Note: the PDK is modified. The flow below ran on IHP SG13G2 with a modified .lib file, in which the cells' delays, pin capacitances and power were randomly rescaled. The results are therefore not those of the original IHP SG13G2. The other PDK files (.lef, .gds, wire RC) are unchanged.

[config.mk]
export PLATFORM = ihp-sg13g2
export DESIGN_NAME = emergency_scheduler
export DESIGN_NICKNAME = d
export VERILOG_FILES = /design/src/rtl/traffic_pkg.sv /design/src/rtl/rr_arbiter.sv /design/src/rtl/emergency_scheduler.sv
export SDC_FILE = /design/constraint.sdc
export NUM_CORES = 1
export LEC_CHECK = 0
export BUFFER_PORTS_ARGS = -buffer_cell sg13g2_buf_4
export CORE_ASPECT_RATIO = 1.2
export CORE_MARGIN = 25
export CORE_UTILIZATION = 59
export DETAILED_ROUTE_END_ITERATION = 10
export LIB_FILES = /design/modified/sg13g2_stdcell_typ_1p20V_25C.lib
export PLACE_DENSITY = 0.87
export SETUP_SLACK_MARGIN = 0.02
export SYNTH_ARGS = -nofsm -noshare
export SYNTH_HDL_FRONTEND = slang
export SYNTH_SLANG_ARGS = --single-unit
[constraint.sdc]
create_clock -name clk -period 2 [get_ports clk]
set_input_delay 0.1 -clock clk [delete_from_list [all_inputs] [get_ports clk]]
set_output_delay 0.1 -clock clk [all_outputs]
set_load 0.02 [all_outputs]
[src/rtl/traffic_pkg.sv]
// Shared intersection definitions: lane count, preemption state encoding,
// lane light codes and a one-hot to index helper.
package traffic_pkg;

  localparam int unsigned NUM_LANES  = 4;
  localparam int unsigned LANE_IDX_W = $clog2(NUM_LANES);

  typedef enum logic [1:0] {
    IDLE,
    YELLOW,
    CLEAR,
    GRANT
  } emerg_state_t;

  localparam logic [1:0] LIGHT_RED    = 2'b00;
  localparam logic [1:0] LIGHT_YELLOW = 2'b01;
  localparam logic [1:0] LIGHT_GREEN  = 2'b10;

  function automatic logic [LANE_IDX_W-1:0] onehot_to_idx(input logic [NUM_LANES-1:0] oh);
    onehot_to_idx = '0;
    for (int unsigned i = 0; i < NUM_LANES; i++) begin
      if (oh[i]) onehot_to_idx = LANE_IDX_W'(i);
    end
  endfunction

endpackage

[src/rtl/rr_arbiter.sv]
// Combinational round-robin arbiter: the search starts one lane past ptr and
// wraps, returning a one-hot grant and a valid flag.
module rr_arbiter
  import traffic_pkg::*;
(
  input  logic [NUM_LANES-1:0]  req,
  input  logic [LANE_IDX_W-1:0] ptr,
  output logic [NUM_LANES-1:0]  grant,
  output logic                  valid
);

  logic [LANE_IDX_W-1:0] idx;

  always_comb begin
    grant = '0;
    valid = 1'b0;
    idx   = '0;
    for (int unsigned i = 1; i <= NUM_LANES; i++) begin
      idx = LANE_IDX_W'((32'(ptr) + i) % NUM_LANES);
      if (!valid && req[idx]) begin
        grant[idx] = 1'b1;
        valid      = 1'b1;
      end
    end
  end

endmodule

[src/rtl/emergency_scheduler.sv]
// Emergency preemption sequencer: drains green lanes through yellow and
// all-red clearance, then grants one emergency lane chosen round-robin.
module emergency_scheduler
  import traffic_pkg::*;
#(
  parameter int unsigned YELLOW_CYCLES = 4,
  parameter int unsigned CLEAR_CYCLES  = 2,
  parameter int unsigned MIN_GREEN     = 8,
  parameter int unsigned MAX_GREEN     = 32
) (
  input  logic                 clk,
  input  logic                 rstN,
  input  logic [NUM_LANES-1:0] emergencyReq,
  input  logic [NUM_LANES-1:0] normalGreen,
  output logic [NUM_LANES-1:0] emergencyLane,
  output logic [NUM_LANES-1:0] yellowLane,
  output logic                 preempt,
  output logic                 allRed
);

  localparam int unsigned CW = $clog2(MAX_GREEN + 1);
  localparam logic [CW-1:0] Y_LAST  = CW'(YELLOW_CYCLES - 1);
  localparam logic [CW-1:0] C_LAST  = CW'(CLEAR_CYCLES - 1);
  localparam logic [CW-1:0] MIN_CNT = CW'(MIN_GREEN);
  localparam logic [CW-1:0] MAX_CNT = CW'(MAX_GREEN);

  emerg_state_t          state;
  logic [LANE_IDX_W-1:0] ptr;
  logic [CW-1:0]         cnt;
  logic [CW-1:0]         cnt_inc;
  logic [NUM_LANES-1:0]  y_mask;
  logic [NUM_LANES-1:0]  arb_grant;
  logic                  arb_valid;
  logic                  grant_exit;

  rr_arbiter u_arb (
    .req   (emergencyReq),
    .ptr   (ptr),
    .grant (arb_grant),
    .valid (arb_valid)
  );

  // The yellow output is the latched source mask itself; it is cleared on
  // leaving YELLOW so it only shows while draining.
  assign yellowLane = y_mask;

  // Exit tests use the count including the current cycle, so a grant lasts
  // exactly MIN_GREEN cycles at minimum and MAX_GREEN under contention.
  always_comb begin
    cnt_inc    = (cnt == MAX_CNT) ? cnt : cnt + CW'(1);
    grant_exit = ((cnt_inc >= MIN_CNT) && !(|(emergencyReq & emergencyLane))) ||
                 ((cnt_inc >= MAX_CNT) &&  (|(emergencyReq & ~emergencyLane)));
  end

  always_ff @(posedge clk or negedge rstN) begin
    if (!rstN) begin
      state         <= IDLE;
      ptr           <= LANE_IDX_W'(NUM_LANES - 1);
      cnt           <= '0;
      y_mask        <= '0;
      emergencyLane <= '0;
      preempt       <= 1'b0;
      allRed        <= 1'b0;
    end else begin
      case (state)
        IDLE: begin
          if (|emergencyReq) begin
            cnt     <= '0;
            preempt <= 1'b1;
            y_mask  <= normalGreen;
            if (|normalGreen) begin
              state <= YELLOW;
            end else begin
              state  <= CLEAR;
              allRed <= 1'b1;
            end
          end
        end
        YELLOW: begin
          if (cnt == Y_LAST) begin
            state  <= CLEAR;
            cnt    <= '0;
            y_mask <= '0;
            allRed <= 1'b1;
          end else begin
            cnt <= cnt + CW'(1);
          end
        end
        CLEAR: begin
          if (cnt == C_LAST) begin
            cnt    <= '0;
            allRed <= 1'b0;
            if (arb_valid) begin
              state         <= GRANT;
              emergencyLane <= arb_grant;
              ptr           <= onehot_to_idx(arb_grant);
            end else begin
              state   <= IDLE;
              preempt <= 1'b0;
            end
          end else begin
            cnt <= cnt + CW'(1);
          end
        end
        GRANT: begin
          if (grant_exit) begin
            state         <= YELLOW;
            cnt           <= '0;
            y_mask        <= emergencyLane;
            emergencyLane <= '0;
          end else begin
            cnt <= cnt_inc;
          end
        end
        default: begin
          state         <= IDLE;
          cnt           <= '0;
          y_mask        <= '0;
          emergencyLane <= '0;
          preempt       <= 1'b0;
          allRed        <= 1'b0;
        end
      endcase
    end
  end

endmodule

[ihp-sg13g2_excerpts/config.mk]
# Some lines of ihp-sg13g2/config.mk
# A value set with ?= is a default, which the design's own settings replace.
export DONT_USE_CELLS += \
sg13g2_lgcp_1 \
sg13g2_sighold \
sg13g2_slgcp_1 \
sg13g2_dfrbp_2
export IO_PLACER_V ?= Metal2
export IO_PLACER_H ?= Metal3
export MIN_ROUTING_LAYER    ?= Metal2
export MAX_ROUTING_LAYER    ?= Metal5
[ihp-sg13g2_excerpts/tech.lef]
# Some lines of ihp-sg13g2/lef/sg13g2_tech.lef
LAYER Metal1
  TYPE ROUTING ;
  DIRECTION HORIZONTAL ;
  PITCH 0.42 ;
  WIDTH 0.16 ;
END Metal1
LAYER Metal2
  TYPE ROUTING ;
  DIRECTION VERTICAL ;
  PITCH 0.48 ;
  WIDTH 0.20 ;
END Metal2
LAYER Metal3
  TYPE ROUTING ;
  DIRECTION HORIZONTAL ;
  PITCH 0.42 ;
  WIDTH 0.20 ;
END Metal3
LAYER Metal4
  TYPE ROUTING ;
  DIRECTION VERTICAL ;
  PITCH 0.48 ;
  WIDTH 0.20 ;
END Metal4
LAYER Metal5
  TYPE ROUTING ;
  DIRECTION HORIZONTAL ;
  PITCH 0.42 ;
  WIDTH 0.20 ;
END Metal5
# Some lines of ihp-sg13g2/lef/sg13g2_stdcell.lef
SITE CoreSite
  CLASS CORE ;
  SIZE 0.48 BY 3.78 ;
END CoreSite
[ihp-sg13g2_excerpts/setRC.tcl]
# Some lines of ihp-sg13g2/setRC.tcl
# kohm/um and pF/um, for estimates until the routed wires are extracted.
set_layer_rc -layer Metal2 -resistance 2.53519E-03 -capacitance 1.69121E-04
set_layer_rc -layer Metal3 -resistance 1.54329E-03 -capacitance 1.82832E-04
set_layer_rc -layer Metal4 -resistance 6.31424E-04 -capacitance 1.66454E-04
set_layer_rc -layer Metal5 -resistance 6.84051E-04 -capacitance 8.57431E-05
set_wire_rc -signal -resistance 2.07259E-03 -capacitance 1.73072E-04
set_wire_rc -clock -resistance 2.48603E-03 -capacitance 1.44812E-04
[ihp-sg13g2_excerpts/modified/cells.lib]
/* Modified .lib (not the original IHP SG13G2 values) */
/* Excerpt of the modified library that the flow read. It holds, for a selection of cell families,
   the type with the most instances after synthesis of run 1. Some cells of the worst setup path
   after layout of run 1 are included. Some of that path's arcs have their delay table, with only
   the index points near the path's slews and loads. Further tables are examples, with their first
   few index points only. Other cells, attributes and tables are omitted. */
/* /design/modified/sg13g2_stdcell_typ_1p20V_25C.lib (modified) */
library (sg13g2_stdcell_typ_1p20V_25C) {
  delay_model : table_lookup;
  capacitive_load_unit (1,pf);
  leakage_power_unit : "1pW";
  time_unit : "1ns";
  voltage_unit : "1V";
  nom_voltage : 1.2;
  power_lut_template (POWER_7x7ds1) {
    variable_1 : input_transition_time;
    variable_2 : total_output_net_capacitance;
  }
  lu_table_template (TIMING_DELAY_7x7ds1) {
    variable_1 : input_net_transition;
    variable_2 : total_output_net_capacitance;
  }
  power_lut_template (passive_POWER_7x1ds1) {
    variable_1 : input_transition_time;
  }
  cell (sg13g2_a21oi_1) {
    area : 9.072;
    cell_leakage_power : 50.3699;
    pin (Y) {
      direction : "output";
      function : "!((A1*A2)+B1)";
      max_capacitance : 0.3;
    }
    pin (A1) {
      direction : "input";
      capacitance : 0.00301392;
      rise_capacitance : 0.00298592;
      fall_capacitance : 0.00304192;
    }
    pin (A2) {
      direction : "input";
      capacitance : 0.00304949;
      rise_capacitance : 0.00309582;
      fall_capacitance : 0.00300316;
    }
    pin (B1) {
      direction : "input";
      capacitance : 0.00287829;
      rise_capacitance : 0.0029488;
      fall_capacitance : 0.00280779;
    }
  }
  cell (sg13g2_a21oi_2) {
    area : 14.5152;
    pin (Y) {
      direction : "output";
      function : "!((A1*A2)+B1)";
      max_capacitance : 0.6;
      timing () {
        related_pin : "A2";
        timing_sense : negative_unate;
        timing_type : combinational;
        cell_fall (TIMING_DELAY_7x7ds1) {
          index_1 ("0.0966, 0.174, 0.3294");
          index_2 ("0.001, 0.0468");
          values ( \
            "0.114043, 0.291018", \
            "0.143817, 0.344583", \
            "0.184741, 0.433044" \
          );
        }
      }
    }
    pin (A1) {
      direction : "input";
      capacitance : 0.00581304;
      rise_capacitance : 0.00575811;
      fall_capacitance : 0.00586796;
    }
    pin (A2) {
      direction : "input";
      capacitance : 0.00608028;
      rise_capacitance : 0.00617136;
      fall_capacitance : 0.0059892;
    }
    pin (B1) {
      direction : "input";
      capacitance : 0.00564011;
      rise_capacitance : 0.00578165;
      fall_capacitance : 0.00549856;
    }
  }
  cell (sg13g2_and3_1) {
    area : 12.7008;
    cell_leakage_power : 98.2635;
    pin (X) {
      direction : "output";
      function : "(A*B*C)";
      max_capacitance : 0.3;
      timing () {
        related_pin : "B";
        timing_sense : positive_unate;
        timing_type : combinational;
        cell_fall (TIMING_DELAY_7x7ds1) {
          index_1 ("0.0186, 0.0966, 0.174");
          index_2 ("0.001, 0.0234");
          values ( \
            "0.0702537, 0.131931", \
            "0.109673, 0.172471", \
            "0.135636, 0.20026" \
          );
        }
      }
    }
    pin (A) {
      direction : "input";
      capacitance : 0.00169893;
      rise_capacitance : 0.00169416;
      fall_capacitance : 0.0017037;
    }
    pin (B) {
      direction : "input";
      capacitance : 0.00168465;
      rise_capacitance : 0.00171288;
      fall_capacitance : 0.00165643;
    }
    pin (C) {
      direction : "input";
      capacitance : 0.00169006;
      rise_capacitance : 0.00172633;
      fall_capacitance : 0.00165379;
    }
  }
  cell (sg13g2_and4_1) {
    area : 14.5152;
    pin (X) {
      direction : "output";
      function : "(A*B*C*D)";
      max_capacitance : 0.3;
      timing () {
        related_pin : "C";
        timing_sense : positive_unate;
        timing_type : combinational;
        cell_rise (TIMING_DELAY_7x7ds1) {
          index_1 ("0.0966, 0.174, 0.3294");
          index_2 ("0.0234, 0.039");
          values ( \
            "0.264813, 0.313433", \
            "0.289128, 0.337879", \
            "0.328855, 0.377984" \
          );
        }
      }
    }
    pin (A) {
      direction : "input";
      capacitance : 0.00158775;
      rise_capacitance : 0.00157879;
      fall_capacitance : 0.0015967;
    }
    pin (B) {
      direction : "input";
      capacitance : 0.00167218;
      rise_capacitance : 0.00169527;
      fall_capacitance : 0.00164908;
    }
    pin (C) {
      direction : "input";
      capacitance : 0.0016691;
      rise_capacitance : 0.00169843;
      fall_capacitance : 0.00163976;
    }
    pin (D) {
      direction : "input";
      capacitance : 0.00167443;
      rise_capacitance : 0.00171009;
      fall_capacitance : 0.00163877;
    }
  }
  cell (sg13g2_buf_1) {
    area : 7.2576;
    cell_leakage_power : 63.9839;
    pin (X) {
      direction : "output";
      function : "A";
      max_capacitance : 0.3;
      timing () {
        related_pin : "A";
        timing_sense : positive_unate;
        timing_type : combinational;
        cell_rise (TIMING_DELAY_7x7ds1) {
          index_1 ("0.174, 0.3294");
          index_2 ("0.001, 0.0234");
          values ( \
            "0.100674, 0.165656", \
            "0.128921, 0.196623" \
          );
        }
      }
    }
    pin (A) {
      direction : "input";
      capacitance : 0.00201442;
      rise_capacitance : 0.00204053;
      fall_capacitance : 0.0019883;
    }
  }
  cell (sg13g2_dfrbpq_1) {
    area : 48.9888;
    cell_leakage_power : 367.572;
    pin (Q) {
      direction : "output";
      function : "IQ";
      max_capacitance : 0.3;
      timing () {
        related_pin : "CLK";
        timing_sense : non_unate;
        timing_type : rising_edge;
        cell_rise (TIMING_DELAY_7x7ds1) {
          index_1 ("0.0186, 0.0966, 0.174");
          index_2 ("0.0234, 0.039, 0.0648");
          values ( \
            "0.376645, 0.450282, 0.572461", \
            "0.441493, 0.515328, 0.636898", \
            "0.484925, 0.558741, 0.680292" \
          );
        }
      }
    }
    pin (CLK) {
      direction : "input";
      capacitance : 0.00191108;
      rise_capacitance : 0.00204885;
      fall_capacitance : 0.00175034;
      internal_power () {
        rise_power (passive_POWER_7x1ds1) {
          index_1 ("0.0186, 0.0966");
          values ( \
            "0.0110468, 0.0106605" \
          );
        }
      }
    }
    pin (D) {
      direction : "input";
      capacitance : 0.000979538;
      rise_capacitance : 0.000972576;
      fall_capacitance : 0.000986507;
    }
    pin (RESET_B) {
      direction : "input";
      capacitance : 0.0035098;
      rise_capacitance : 0.00351665;
      fall_capacitance : 0.00350408;
    }
    ff (IQ,IQN) {
      clear : "RESET_B'";
      clocked_on : "CLK";
      next_state : "D";
    }
  }
  cell (sg13g2_inv_1) {
    area : 5.4432;
    cell_leakage_power : 34.0217;
    pin (Y) {
      direction : "output";
      function : "!(A)";
      max_capacitance : 0.3;
      timing () {
        related_pin : "A";
        timing_sense : negative_unate;
        timing_type : combinational;
        cell_rise (TIMING_DELAY_7x7ds1) {
          index_1 ("0.0186, 0.0966, 0.174");
          index_2 ("0.001, 0.0234");
          values ( \
            "0.0324922, 0.134137", \
            "0.0629368, 0.201259", \
            "0.0781457, 0.254427" \
          );
        }
      }
    }
    pin (A) {
      direction : "input";
      capacitance : 0.00200722;
      rise_capacitance : 0.00204344;
      fall_capacitance : 0.001971;
    }
  }
  cell (sg13g2_nand2_1) {
    area : 7.2576;
    cell_leakage_power : 41.4353;
    pin (Y) {
      direction : "output";
      function : "!(A*B)";
      max_capacitance : 0.3;
      timing () {
        related_pin : "A";
        timing_sense : negative_unate;
        timing_type : combinational;
        cell_rise (TIMING_DELAY_7x7ds1) {
          index_1 ("0.0186, 0.0966");
          index_2 ("0.001, 0.0234");
          values ( \
            "0.0261257, 0.0998893", \
            "0.0502614, 0.14894" \
          );
        }
      }
    }
    pin (A) {
      direction : "input";
      capacitance : 0.00187585;
      rise_capacitance : 0.00190297;
      fall_capacitance : 0.00184874;
    }
    pin (B) {
      direction : "input";
      capacitance : 0.00193578;
      rise_capacitance : 0.00201242;
      fall_capacitance : 0.00185913;
    }
  }
  cell (sg13g2_nor2_1) {
    area : 7.2576;
    cell_leakage_power : 45.6079;
    pin (Y) {
      direction : "output";
      function : "!(A+B)";
      max_capacitance : 0.3;
      internal_power () {
        related_pin : "B";
        rise_power (POWER_7x7ds1) {
          index_1 ("0.0186, 0.0966");
          index_2 ("0.001, 0.0234, 0.039");
          values ( \
            "0.00227585, 0.00270153, 0.00270408", \
            "0.00219086, 0.00244346, 0.00247965" \
          );
        }
      }
    }
    pin (A) {
      direction : "input";
      capacitance : 0.00282783;
      rise_capacitance : 0.00280133;
      fall_capacitance : 0.00285434;
    }
    pin (B) {
      direction : "input";
      capacitance : 0.00271473;
      rise_capacitance : 0.00278328;
      fall_capacitance : 0.00264617;
    }
  }
  cell (sg13g2_nor3_2) {
    area : 16.3296;
    pin (Y) {
      direction : "output";
      function : "!(A+B+C)";
      max_capacitance : 0.6;
      timing () {
        related_pin : "B";
        timing_sense : negative_unate;
        timing_type : combinational;
        cell_rise (TIMING_DELAY_7x7ds1) {
          index_1 ("0.0186, 0.0966, 0.174");
          index_2 ("0.001, 0.0468");
          values ( \
            "0.0744021, 0.309804", \
            "0.10263, 0.343261", \
            "0.119376, 0.373376" \
          );
        }
      }
    }
    pin (A) {
      direction : "input";
      capacitance : 0.00535651;
      rise_capacitance : 0.00529534;
      fall_capacitance : 0.00541769;
    }
    pin (B) {
      direction : "input";
      capacitance : 0.00534917;
      rise_capacitance : 0.00534764;
      fall_capacitance : 0.0053507;
    }
    pin (C) {
      direction : "input";
      capacitance : 0.00518182;
      rise_capacitance : 0.00534113;
      fall_capacitance : 0.0050225;
    }
  }
  cell (sg13g2_o21ai_1) {
    area : 9.072;
    cell_leakage_power : 70.9184;
    pin (Y) {
      direction : "output";
      function : "!((A1+A2)*B1)";
      max_capacitance : 0.3;
      timing () {
        related_pin : "A1";
        timing_sense : negative_unate;
        timing_type : combinational;
        cell_fall (TIMING_DELAY_7x7ds1) {
          index_1 ("0.0966, 0.174");
          index_2 ("0.001, 0.0234, 0.039");
          values ( \
            "0.129586, 0.312502, 0.427871", \
            "0.159098, 0.365147, 0.485074" \
          );
        }
      }
      internal_power () {
        related_pin : "B1";
        rise_power (POWER_7x7ds1) {
          index_1 ("0.0186, 0.0966, 0.174");
          index_2 ("0.001, 0.0234");
          values ( \
            "0.00167436, 0.0021821", \
            "0.00152273, 0.00194875", \
            "0.00166932, 0.00180573" \
          );
        }
      }
    }
    pin (A1) {
      direction : "input";
      capacitance : 0.00273096;
      rise_capacitance : 0.00280599;
      fall_capacitance : 0.00265593;
    }
    pin (A2) {
      direction : "input";
      capacitance : 0.00270589;
      rise_capacitance : 0.00285731;
      fall_capacitance : 0.00255446;
    }
    pin (B1) {
      direction : "input";
      capacitance : 0.0025998;
      rise_capacitance : 0.00267269;
      fall_capacitance : 0.00252691;
    }
  }
  cell (sg13g2_or4_1) {
    area : 14.5152;
    cell_leakage_power : 91.8407;
    pin (X) {
      direction : "output";
      function : "(A+B+C+D)";
      max_capacitance : 0.3;
      timing () {
        related_pin : "A";
        timing_sense : positive_unate;
        timing_type : combinational;
        cell_rise (TIMING_DELAY_7x7ds1) {
          index_1 ("0.0186, 0.0966, 0.174");
          index_2 ("0.001, 0.0234, 0.039");
          values ( \
            "0.0695765, 0.141307, 0.186817", \
            "0.113949, 0.185522, 0.231048", \
            "0.144611, 0.217456, 0.262816" \
          );
        }
      }
    }
    pin (A) {
      direction : "input";
      capacitance : 0.00232906;
      rise_capacitance : 0.00234092;
      fall_capacitance : 0.00231721;
    }
    pin (B) {
      direction : "input";
      capacitance : 0.00224744;
      rise_capacitance : 0.00227903;
      fall_capacitance : 0.00221585;
    }
    pin (C) {
      direction : "input";
      capacitance : 0.00221795;
      rise_capacitance : 0.00226383;
      fall_capacitance : 0.00217208;
    }
    pin (D) {
      direction : "input";
      capacitance : 0.00214406;
      rise_capacitance : 0.00223791;
      fall_capacitance : 0.00205021;
    }
  }
  cell (sg13g2_xnor2_1) {
    area : 14.5152;
    cell_leakage_power : 74.0115;
    pin (Y) {
      direction : "output";
      function : "!(A^B)";
      max_capacitance : 0.3;
      timing () {
        related_pin : "A";
        timing_sense : non_unate;
        timing_type : combinational;
        cell_rise (TIMING_DELAY_7x7ds1) {
          index_1 ("0.0186, 0.0966");
          index_2 ("0.001, 0.0234, 0.039");
          values ( \
            "0.0984569, 0.337411, 0.500188", \
            "0.148307, 0.395635, 0.559071" \
          );
        }
      }
    }
    pin (A) {
      direction : "input";
      capacitance : 0.00449743;
      rise_capacitance : 0.00452398;
      fall_capacitance : 0.00447088;
    }
    pin (B) {
      direction : "input";
      capacitance : 0.00407065;
      rise_capacitance : 0.00408769;
      fall_capacitance : 0.00405361;
    }
  }
}
(results with the modified .lib)
Use of the excerpt's cells after synthesis of run 1
Cells by type: o21ai_1 (number 42, total area 381.0 um^2); nor2_1 (number 21, total area 152.4 um^2); dfrbpq_1 (number 20, total area 979.8 um^2); nand2_1 (number 19, total area 137.9 um^2); a21oi_1 (number 12, total area 108.9 um^2); inv_1 (number 12, total area 65.3 um^2); buf_1 (number 7, total area 50.8 um^2); and3_1 (number 5, total area 63.5 um^2); or4_1 (number 3, total area 43.5 um^2); nor3_2 (number 2, total area 32.7 um^2); a21oi_2 (number 1, total area 14.5 um^2); and4_1 (number 1, total area 14.5 um^2); xnor2_1 (number 1, total area 14.5 um^2); types not in the excerpt (19) (number 77, total area 877.9 um^2); total (number 223, total area 2937.2 um^2).

Cell delays on the worst setup path of the routed design of run 1
With extracted wires. A load is pins plus wire; the timer also models wire resistance, so a delay can differ from the table's value at that load.

Path type: register to register. Clock arrival at the launching flip-flop: 0.1767 ns.

Arcs: dfrbpq_1 (pins CLK->Q, edges rise->rise, input wire delay 0.0000 ns, input slew 0.0355 ns, load capacitance 0.0254 pF, arc delay 0.3997 ns, arrival at the output 0.5764 ns); and4_1 (pins C->X, edges rise->rise, input wire delay 0.0003 ns, input slew 0.1849 ns, load capacitance 0.0279 pF, arc delay 0.3058 ns, arrival at the output 0.8826 ns); a21oi_2 (pins A2->Y, edges rise->fall, input wire delay 0.0005 ns, input slew 0.1407 ns, load capacitance 0.0089 pF, arc delay 0.1639 ns, arrival at the output 1.0470 ns); nor3_2 (pins B->Y, edges fall->rise, input wire delay 0.0001 ns, input slew 0.0950 ns, load capacitance 0.0369 pF, arc delay 0.2904 ns, arrival at the output 1.3375 ns); buf_1 (pins A->X, edges rise->rise, input wire delay 0.0003 ns, input slew 0.2984 ns, load capacitance 0.0231 pF, arc delay 0.1894 ns, arrival at the output 1.5272 ns); o21ai_1 (pins A1->Y, edges rise->fall, input wire delay 0.0001 ns, input slew 0.0995 ns, load capacitance 0.0041 pF, arc delay 0.1558 ns, arrival at the output 1.6831 ns); and3_1 (pins B->X, edges fall->fall, input wire delay 0.0000 ns, input slew 0.0897 ns, load capacitance 0.0037 pF, arc delay 0.1138 ns, arrival at the output 1.7969 ns).

Arrival: 1.7969 ns. Required time: 1.9894 ns. Setup slack: 0.1925 ns.

(results with the modified .lib)
==> impl_metrics.yaml, run 1 <==
status:
  status: "finished clean"
layout:
  diodes: 0
  fin_nets: 265
  fill_cells: 262
  drive_gt1_share_pct: 11.9
  design_area_um2: 3250
  area_growth_pct: 10.7
global_route:
  track_usage_pct: 6.10
  grt_pass1_vias: 1577
  grt_max_degree: 9
  antenna_found_initial: 0
  overflow: 0
  grt_pass1_wl_mm: 9.76
power_and_ir_drop:
  power.switching_mw: 0.749
  power_density_nw_per_um2: 683
  power.share.combinational_pct: 49.2
  swShare_pct: 33.7
  p_seq_share_pct: 41.6
  p_int_mw: 1.47
  p_leak_nw: 78.7
  vdd_drop_max_uv: 6470
  p_clk_share_pct: 9.2
clock_network:
  cts_tree: "built"
  hold_buffers: 0
  cts-root-buf: "buf_4"
  post_cts_resized: 0
  clk_pin_slew_worst_paths_ps: 40
  clock_path_buffers: 2
  numCtsBuffers: 5
  insertion_delay_ps: 180
  post-cts-setup-buffers: 0
  cts_sinks: 20
  htreeDepth: 2
die:
  taps: 0
  row_count: 20
  fp.dieW_um: 114
  coreArea_um2: 4830
  fp.dieArea_um2: 14600
  pin_count: 20
  die_h_um: 127
  start_util_pct: 60.9
setup_path:
  reg2reg_depth: 6
  crit_family: "simple AND/OR/NAND/NOR gates"
  cp_max_fo: 8
  cp.arrival_ps: 1800
  crit_required_ps: 1990
  critical_path_class: "reg2reg"
  end_kind: "flip-flop"
  start_kind: "flip-flop"
  slowest_delay_ps: 400
  cp_num_buf_inv: 1
  critical_path.startpoint: "cnt[2]"
  crit_slowest_cell: "dfrbpq_1"
  crit-reg2reg-launch: "cnt[2]"
  crit_cells: 6
  crit_chain: "and4_1, a21oi_2, nor3_2, buf_1, o21ai_1, and3_1"
yosys:
  syn-num-nets: 233
  yosys_warnings: 1
  synth-seq-cells: 20
  ys_types: 32
  ys_seq_area_share_pct: 33.4
  synthesis.instances: 223
  syn_area_um2: 2940
  synth.avg_cell_area_um2: 13.2
timing:
  finalSetupViolations: 0
  rsz0062_at_grt: "false"
  max_freq_mhz: 553
  tightest_slew_ps: 421
  drv_fanout: 0
  worst_slack_ps: 192
  fin_setup_tns_ps: 0
  fin_crit_ps: 1810
  fin_crit_sh_pct: 90.4
  drv_slew: 0
  finalHoldViolCount: 0
  clock_skew_ps: 4.63
  maxSlewHeadroom_pct: 83.2
placed_design:
  dpl.hpwl_mm: 4.95
  gp_congestion: 0.491
  dp_slack_ps: 226
  place_area_um2: 3180
  portBuffers: 19
routing:
  drcViolationCount: 0
  wirelength_mm: 6.15
  drt_pre_antenna_iters: 4
  ant_nets: 0
  vias_per_cell: 6.87
  num_vias: 1739
  wl_per_cell_um: 24.3
  drt_iter0_markers: 130
worst_hold_path:
  hold_path_class: "in2async"
job:
  cap_violations: 0
-- metrics by stage --
step                      hold WS, ps  cells  power (mW)  utilization, %
after detailed placement          373    248        2.01            65.9
after global routing              176    253        2.38            67.4
after CTS                         182    253        2.22            67.4
after floorplan                   255    223        1.66               -
after global placement            371    248        1.98            65.9
final                             185    253        2.22            67.4
-- path summary, 6_finish.rpt --
path                                    end  slack [ps]
max reg2reg                   yellowLane[0]         190
max in group asynchronous  emergencyLane[3]        1320
min                                  cnt[0]         180
min reg2reg                         preempt         510
min in group clk           emergencyLane[0]         210
max                           yellowLane[0]         190
-- area by class of cell --
cell class	instances	area, um2	share of cell area [%]
timing repair buffer	40	428	13.2
multi-input combinational	176	1710	52.5
clock buffer	5	72.6	2.23
inverter	12	65.3	2.01
sequential	20	980	30.1
-- metal layers --
layer / GRT usage, % / wire (um)
Metal5: 0 / 0
Metal4: 0.164 / 509
Metal3: 8.16 / 2370
Metal2: 17.1 / 3280
-- worst register-to-register path: stages (launching register included) --
cell      delay [ps]
dfrbpq_1         400
and4_1           310
a21oi_2          160
nor3_2           290
buf_1            190
o21ai_1          160
and3_1           110
-- flip-flops by register name, summed over array words and instances, names as in the netlist --
register,flops
emergencyLane,4
ptr,2
state,2
yellowLane,4
preempt,1
cnt,6
allRed,1
-- kinds of logic after synthesis --
kind of cell / count (synthesis) / synth area share, %
AOI/OAI and AO/OA: 72 / 24.4
xor gates and xnor gates: 2 / 0.988
buffers and inverters: 27 / 8.59
DFF: 20 / 33.4
and+or+nand+nor: 102 / 32.7
-- power by group through the flow --
stage               clock network [mW]  logic (mW)  registers [mW]
floorplan                            0       0.716           0.941
global placement                     0        1.06           0.922
detailed placement                   0        1.09           0.926
CTS                              0.210        1.09           0.921
global route                     0.227        1.21           0.945
finish                           0.205        1.09           0.924
-- layout by cell type (no fill, tap or decap) --
cell and count:
a21o_1 5, a21oi_1 12, a21oi_2 1, a221oi_1 5
a22oi_1 7, and2_1 5, and3_1 5, and4_1 1
buf_1 21, buf_4 24, dfrbpq_1 20, inv_1 12
nand2_1 19, nand2b_1 10, nand2b_2 2, nand3_1 10
nand3b_1 2, nand4_1 4, nor2_1 21, nor2b_1 1
nor3_1 8, nor3_2 2, nor4_1 2, nor4_2 1
o21ai_1 42, or2_1 3, or3_1 3, or4_1 3
xnor2_1 1, xor2_1 1
-- cell usage after synthesis, drive strengths merged --
cell	count	area share [%]
buf	15	6.4
or3	3	1.3
a21oi	13	4.2
nand3b	2	0.86
or4	3	1.5
or2	3	0.93
and2	5	1.5
nor2b	1	0.31
dfrbpq	20	33
nand4	4	1.5
nor2	21	5.2
nor4	3	1.5
nor3	10	3.6
nand2	19	4.7
nand3	10	3.1
nand2b	12	4.1
a22oi	7	2.6
o21ai	42	13
xor2	1	0.49
inv	12	2.2
a21o	5	2.2
and3	5	2.2
xnor2	1	0.49
and4	1	0.49
a221oi	5	2.5
No activity file was read; power rests on OpenSTA's default activity.
==> run 2: changes to the inputs <==
--- a/config.mk
+++ b/config.mk
@@ -8,10 +8,10 @@
 export BUFFER_PORTS_ARGS = -buffer_cell sg13g2_buf_4
 export CORE_ASPECT_RATIO = 1.2
 export CORE_MARGIN = 25
-export CORE_UTILIZATION = 59
+export CORE_UTILIZATION = 55
 export DETAILED_ROUTE_END_ITERATION = 10
 export LIB_FILES = /design/modified/sg13g2_stdcell_typ_1p20V_25C.lib
-export PLACE_DENSITY = 0.87
+export PLACE_DENSITY = 0.82
 export SETUP_SLACK_MARGIN = 0.02
 export SYNTH_ARGS = -nofsm -noshare
 export SYNTH_HDL_FRONTEND = slang
(results with the modified .lib)
==> run 2 against run 1 <==
  * Die area increased by 4.2%
  * Largest cell class unchanged
  * Maximum frequency decreased by 1.2%
  * Final cell count increased by 1.2%
  * Flip-flop and latch count unchanged
  * Design area increased by 0.73%
  * First-iteration DRC count decreased by 32%
  * Combinational power about the same
  * Clock skew about the same
==> impl_metrics.yaml, run 2 (synthesis gave the netlist of run 1 again) <==
status:
  status: "finished clean"
setup_path:
  crit_chain: "a22oi_1, and2_1, o21ai_1, buf_1, or4_1, and3_1"
  r2r_end: "yellowLane[3]"
  critical_path.startpoint: "emergencyLane[3]"
  slowest_delay_ps: 400
  end_kind: "flip-flop"
  crit_end: "yellowLane[3]"
  critical_path_class: "reg2reg"
  crit_required_ps: 1980
  crit_family: "compound AO/OA/AOI/OAI gates"
  reg2reg_depth: 6
  rrSetupSlack_ps: 170
  cp_max_fo: 8
  cp.arrival_ps: 1810
  crit-reg2reg-launch: "emergencyLane[3]"
  crit_slowest_cell: "dfrbpq_1"
  cp_num_buf_inv: 1
  crit_cells: 6
  start_kind: "flip-flop"
clock_network:
  htreeDepth: 2
  cts-root-buf: "buf_4"
  hold_buffers: 0
  numCtsBuffers: 5
  cts_tree: "built"
  post_cts_resized: 0
  clk_pin_slew_worst_paths_ps: 40
  cts_sinks: 20
  clock_path_buffers: 2
  post-cts-setup-buffers: 0
  insertion_delay_ps: 180
timing:
  drv_fanout: 0
  clock_skew_ps: 4.21
  finalSetupViolations: 0
  rsz0062_at_grt: "false"
  tightest_slew_ps: 419
  finalHoldViolCount: 0
  fin_setup_tns_ps: 0
  drv_slew: 0
  fin_crit_sh_pct: 91.5
  maxSlewHeadroom_pct: 83.3
  fin_crit_ps: 1830
  whs_ps: 167
  max_freq_mhz: 546
layout:
  diodes: 0
  stdcell_count: 256
  area_growth_pct: 11.5
  drive_gt1_share_pct: 12.1
  fin_nets: 268
  top_register: "cnt"
  largest_reg_flops: 6
  fin_util_pct: 65.4
  final_common_cell: "o21ai_1"
  mostFrequentLayoutCells: "o21ai_1, buf_4, buf_1"
routing:
  drt_pre_antenna_iters: 4
  metal3_wirelength_mm: 2.55
  dr_wl_metal4_um: 208
  routed.top_layer: "Metal4"
  wl_metal2_mm: 3.27
  drcViolationCount: 0
  wirelength_mm: 6.03
  ant_nets: 0
  num_vias: 1688
  drt_iter0_markers: 88
  vias_per_cell: 6.59
  wl_per_cell_um: 23.5
global_route:
  grt_pass1_vias: 1636
  track_usage_pct: 5.47
  grt_max_degree: 9
  antenna_found_initial: 0
  overflow: 0
  grt_pass1_wl_mm: 9.78
die:
  fp.dieArea_um2: 15200
  fp.dieW_um: 117
  coreArea_um2: 5010
  taps: 0
  die_h_um: 130
  pin_count: 20
  start_util_pct: 58.7
  row_count: 20
placed_design:
  portBuffers: 19
  dp.cells: 251
  gp_congestion: 0.510
  dpl.hpwl_mm: 4.72
power_and_ir_drop:
  vdd_drop_max_uv: 5110
  p_clk_share_pct: 9.2
  p_seq_share_pct: 41.5
  power.switching_mw: 0.740
  p_int_mw: 1.48
  finalPower_mw: 2.22
  power_density_nw_per_um2: 679
  swShare_pct: 33.3
  p_leak_nw: 85.0
  power.share.combinational_pct: 49.3
job:
  cap_violations: 0
worst_hold_path:
  hold_path_class: "in2async"
==> run 2: worst min path at each step <==
| stage | slack [ps] | endpoint | cells after the start |
|---|---|---|---|
| floorplan | 250 | emergencyLane[0] | 2 |
| global placement | 350 | ptr[1] | 1 |
| detailed placement | 350 | ptr[1] | 1 |
| CTS | 160 | ptr[1] | 1 |
| global route | 150 | ptr[1] | 1 |
| finish | 170 | ptr[1] | 1 |
==> run 2: power groups by stage <==
stage	registers, mW	logic (mW)	clock network (mW)
after floorplan	0.941	0.716	0
after global placement	0.923	1.07	0
after detailed placement	0.925	1.08	0
after CTS	0.921	1.09	0.208
after global routing	0.943	1.21	0.224
final	0.923	1.10	0.205
==> run 2: final cells by class <==
type	instances	area, um2
Fill cell	268	1730
Multi-Input combinational cell	176	1710
Sequential cell	20	980
Timing Repair Buffer	43	452
Clock buffer	5	72.6
Inverter	12	65.3
==> run 2: per-layer routing <==
metal	track usage [%]	vias up
Metal3	7.97	50
Metal5	0	-
Metal2	14.6	761
Metal1	-	877
Metal4	0.121	0
==> run 2: per-stage QoR <==
step / instance area, um2 / setup WS (ps)
final: 3270 / 170
after global routing: 3270 / 49.2
after CTS: 3270 / 204
after detailed placement: 3200 / 225
after global placement: 3200 / 255
after floorplan: 2940 / 362
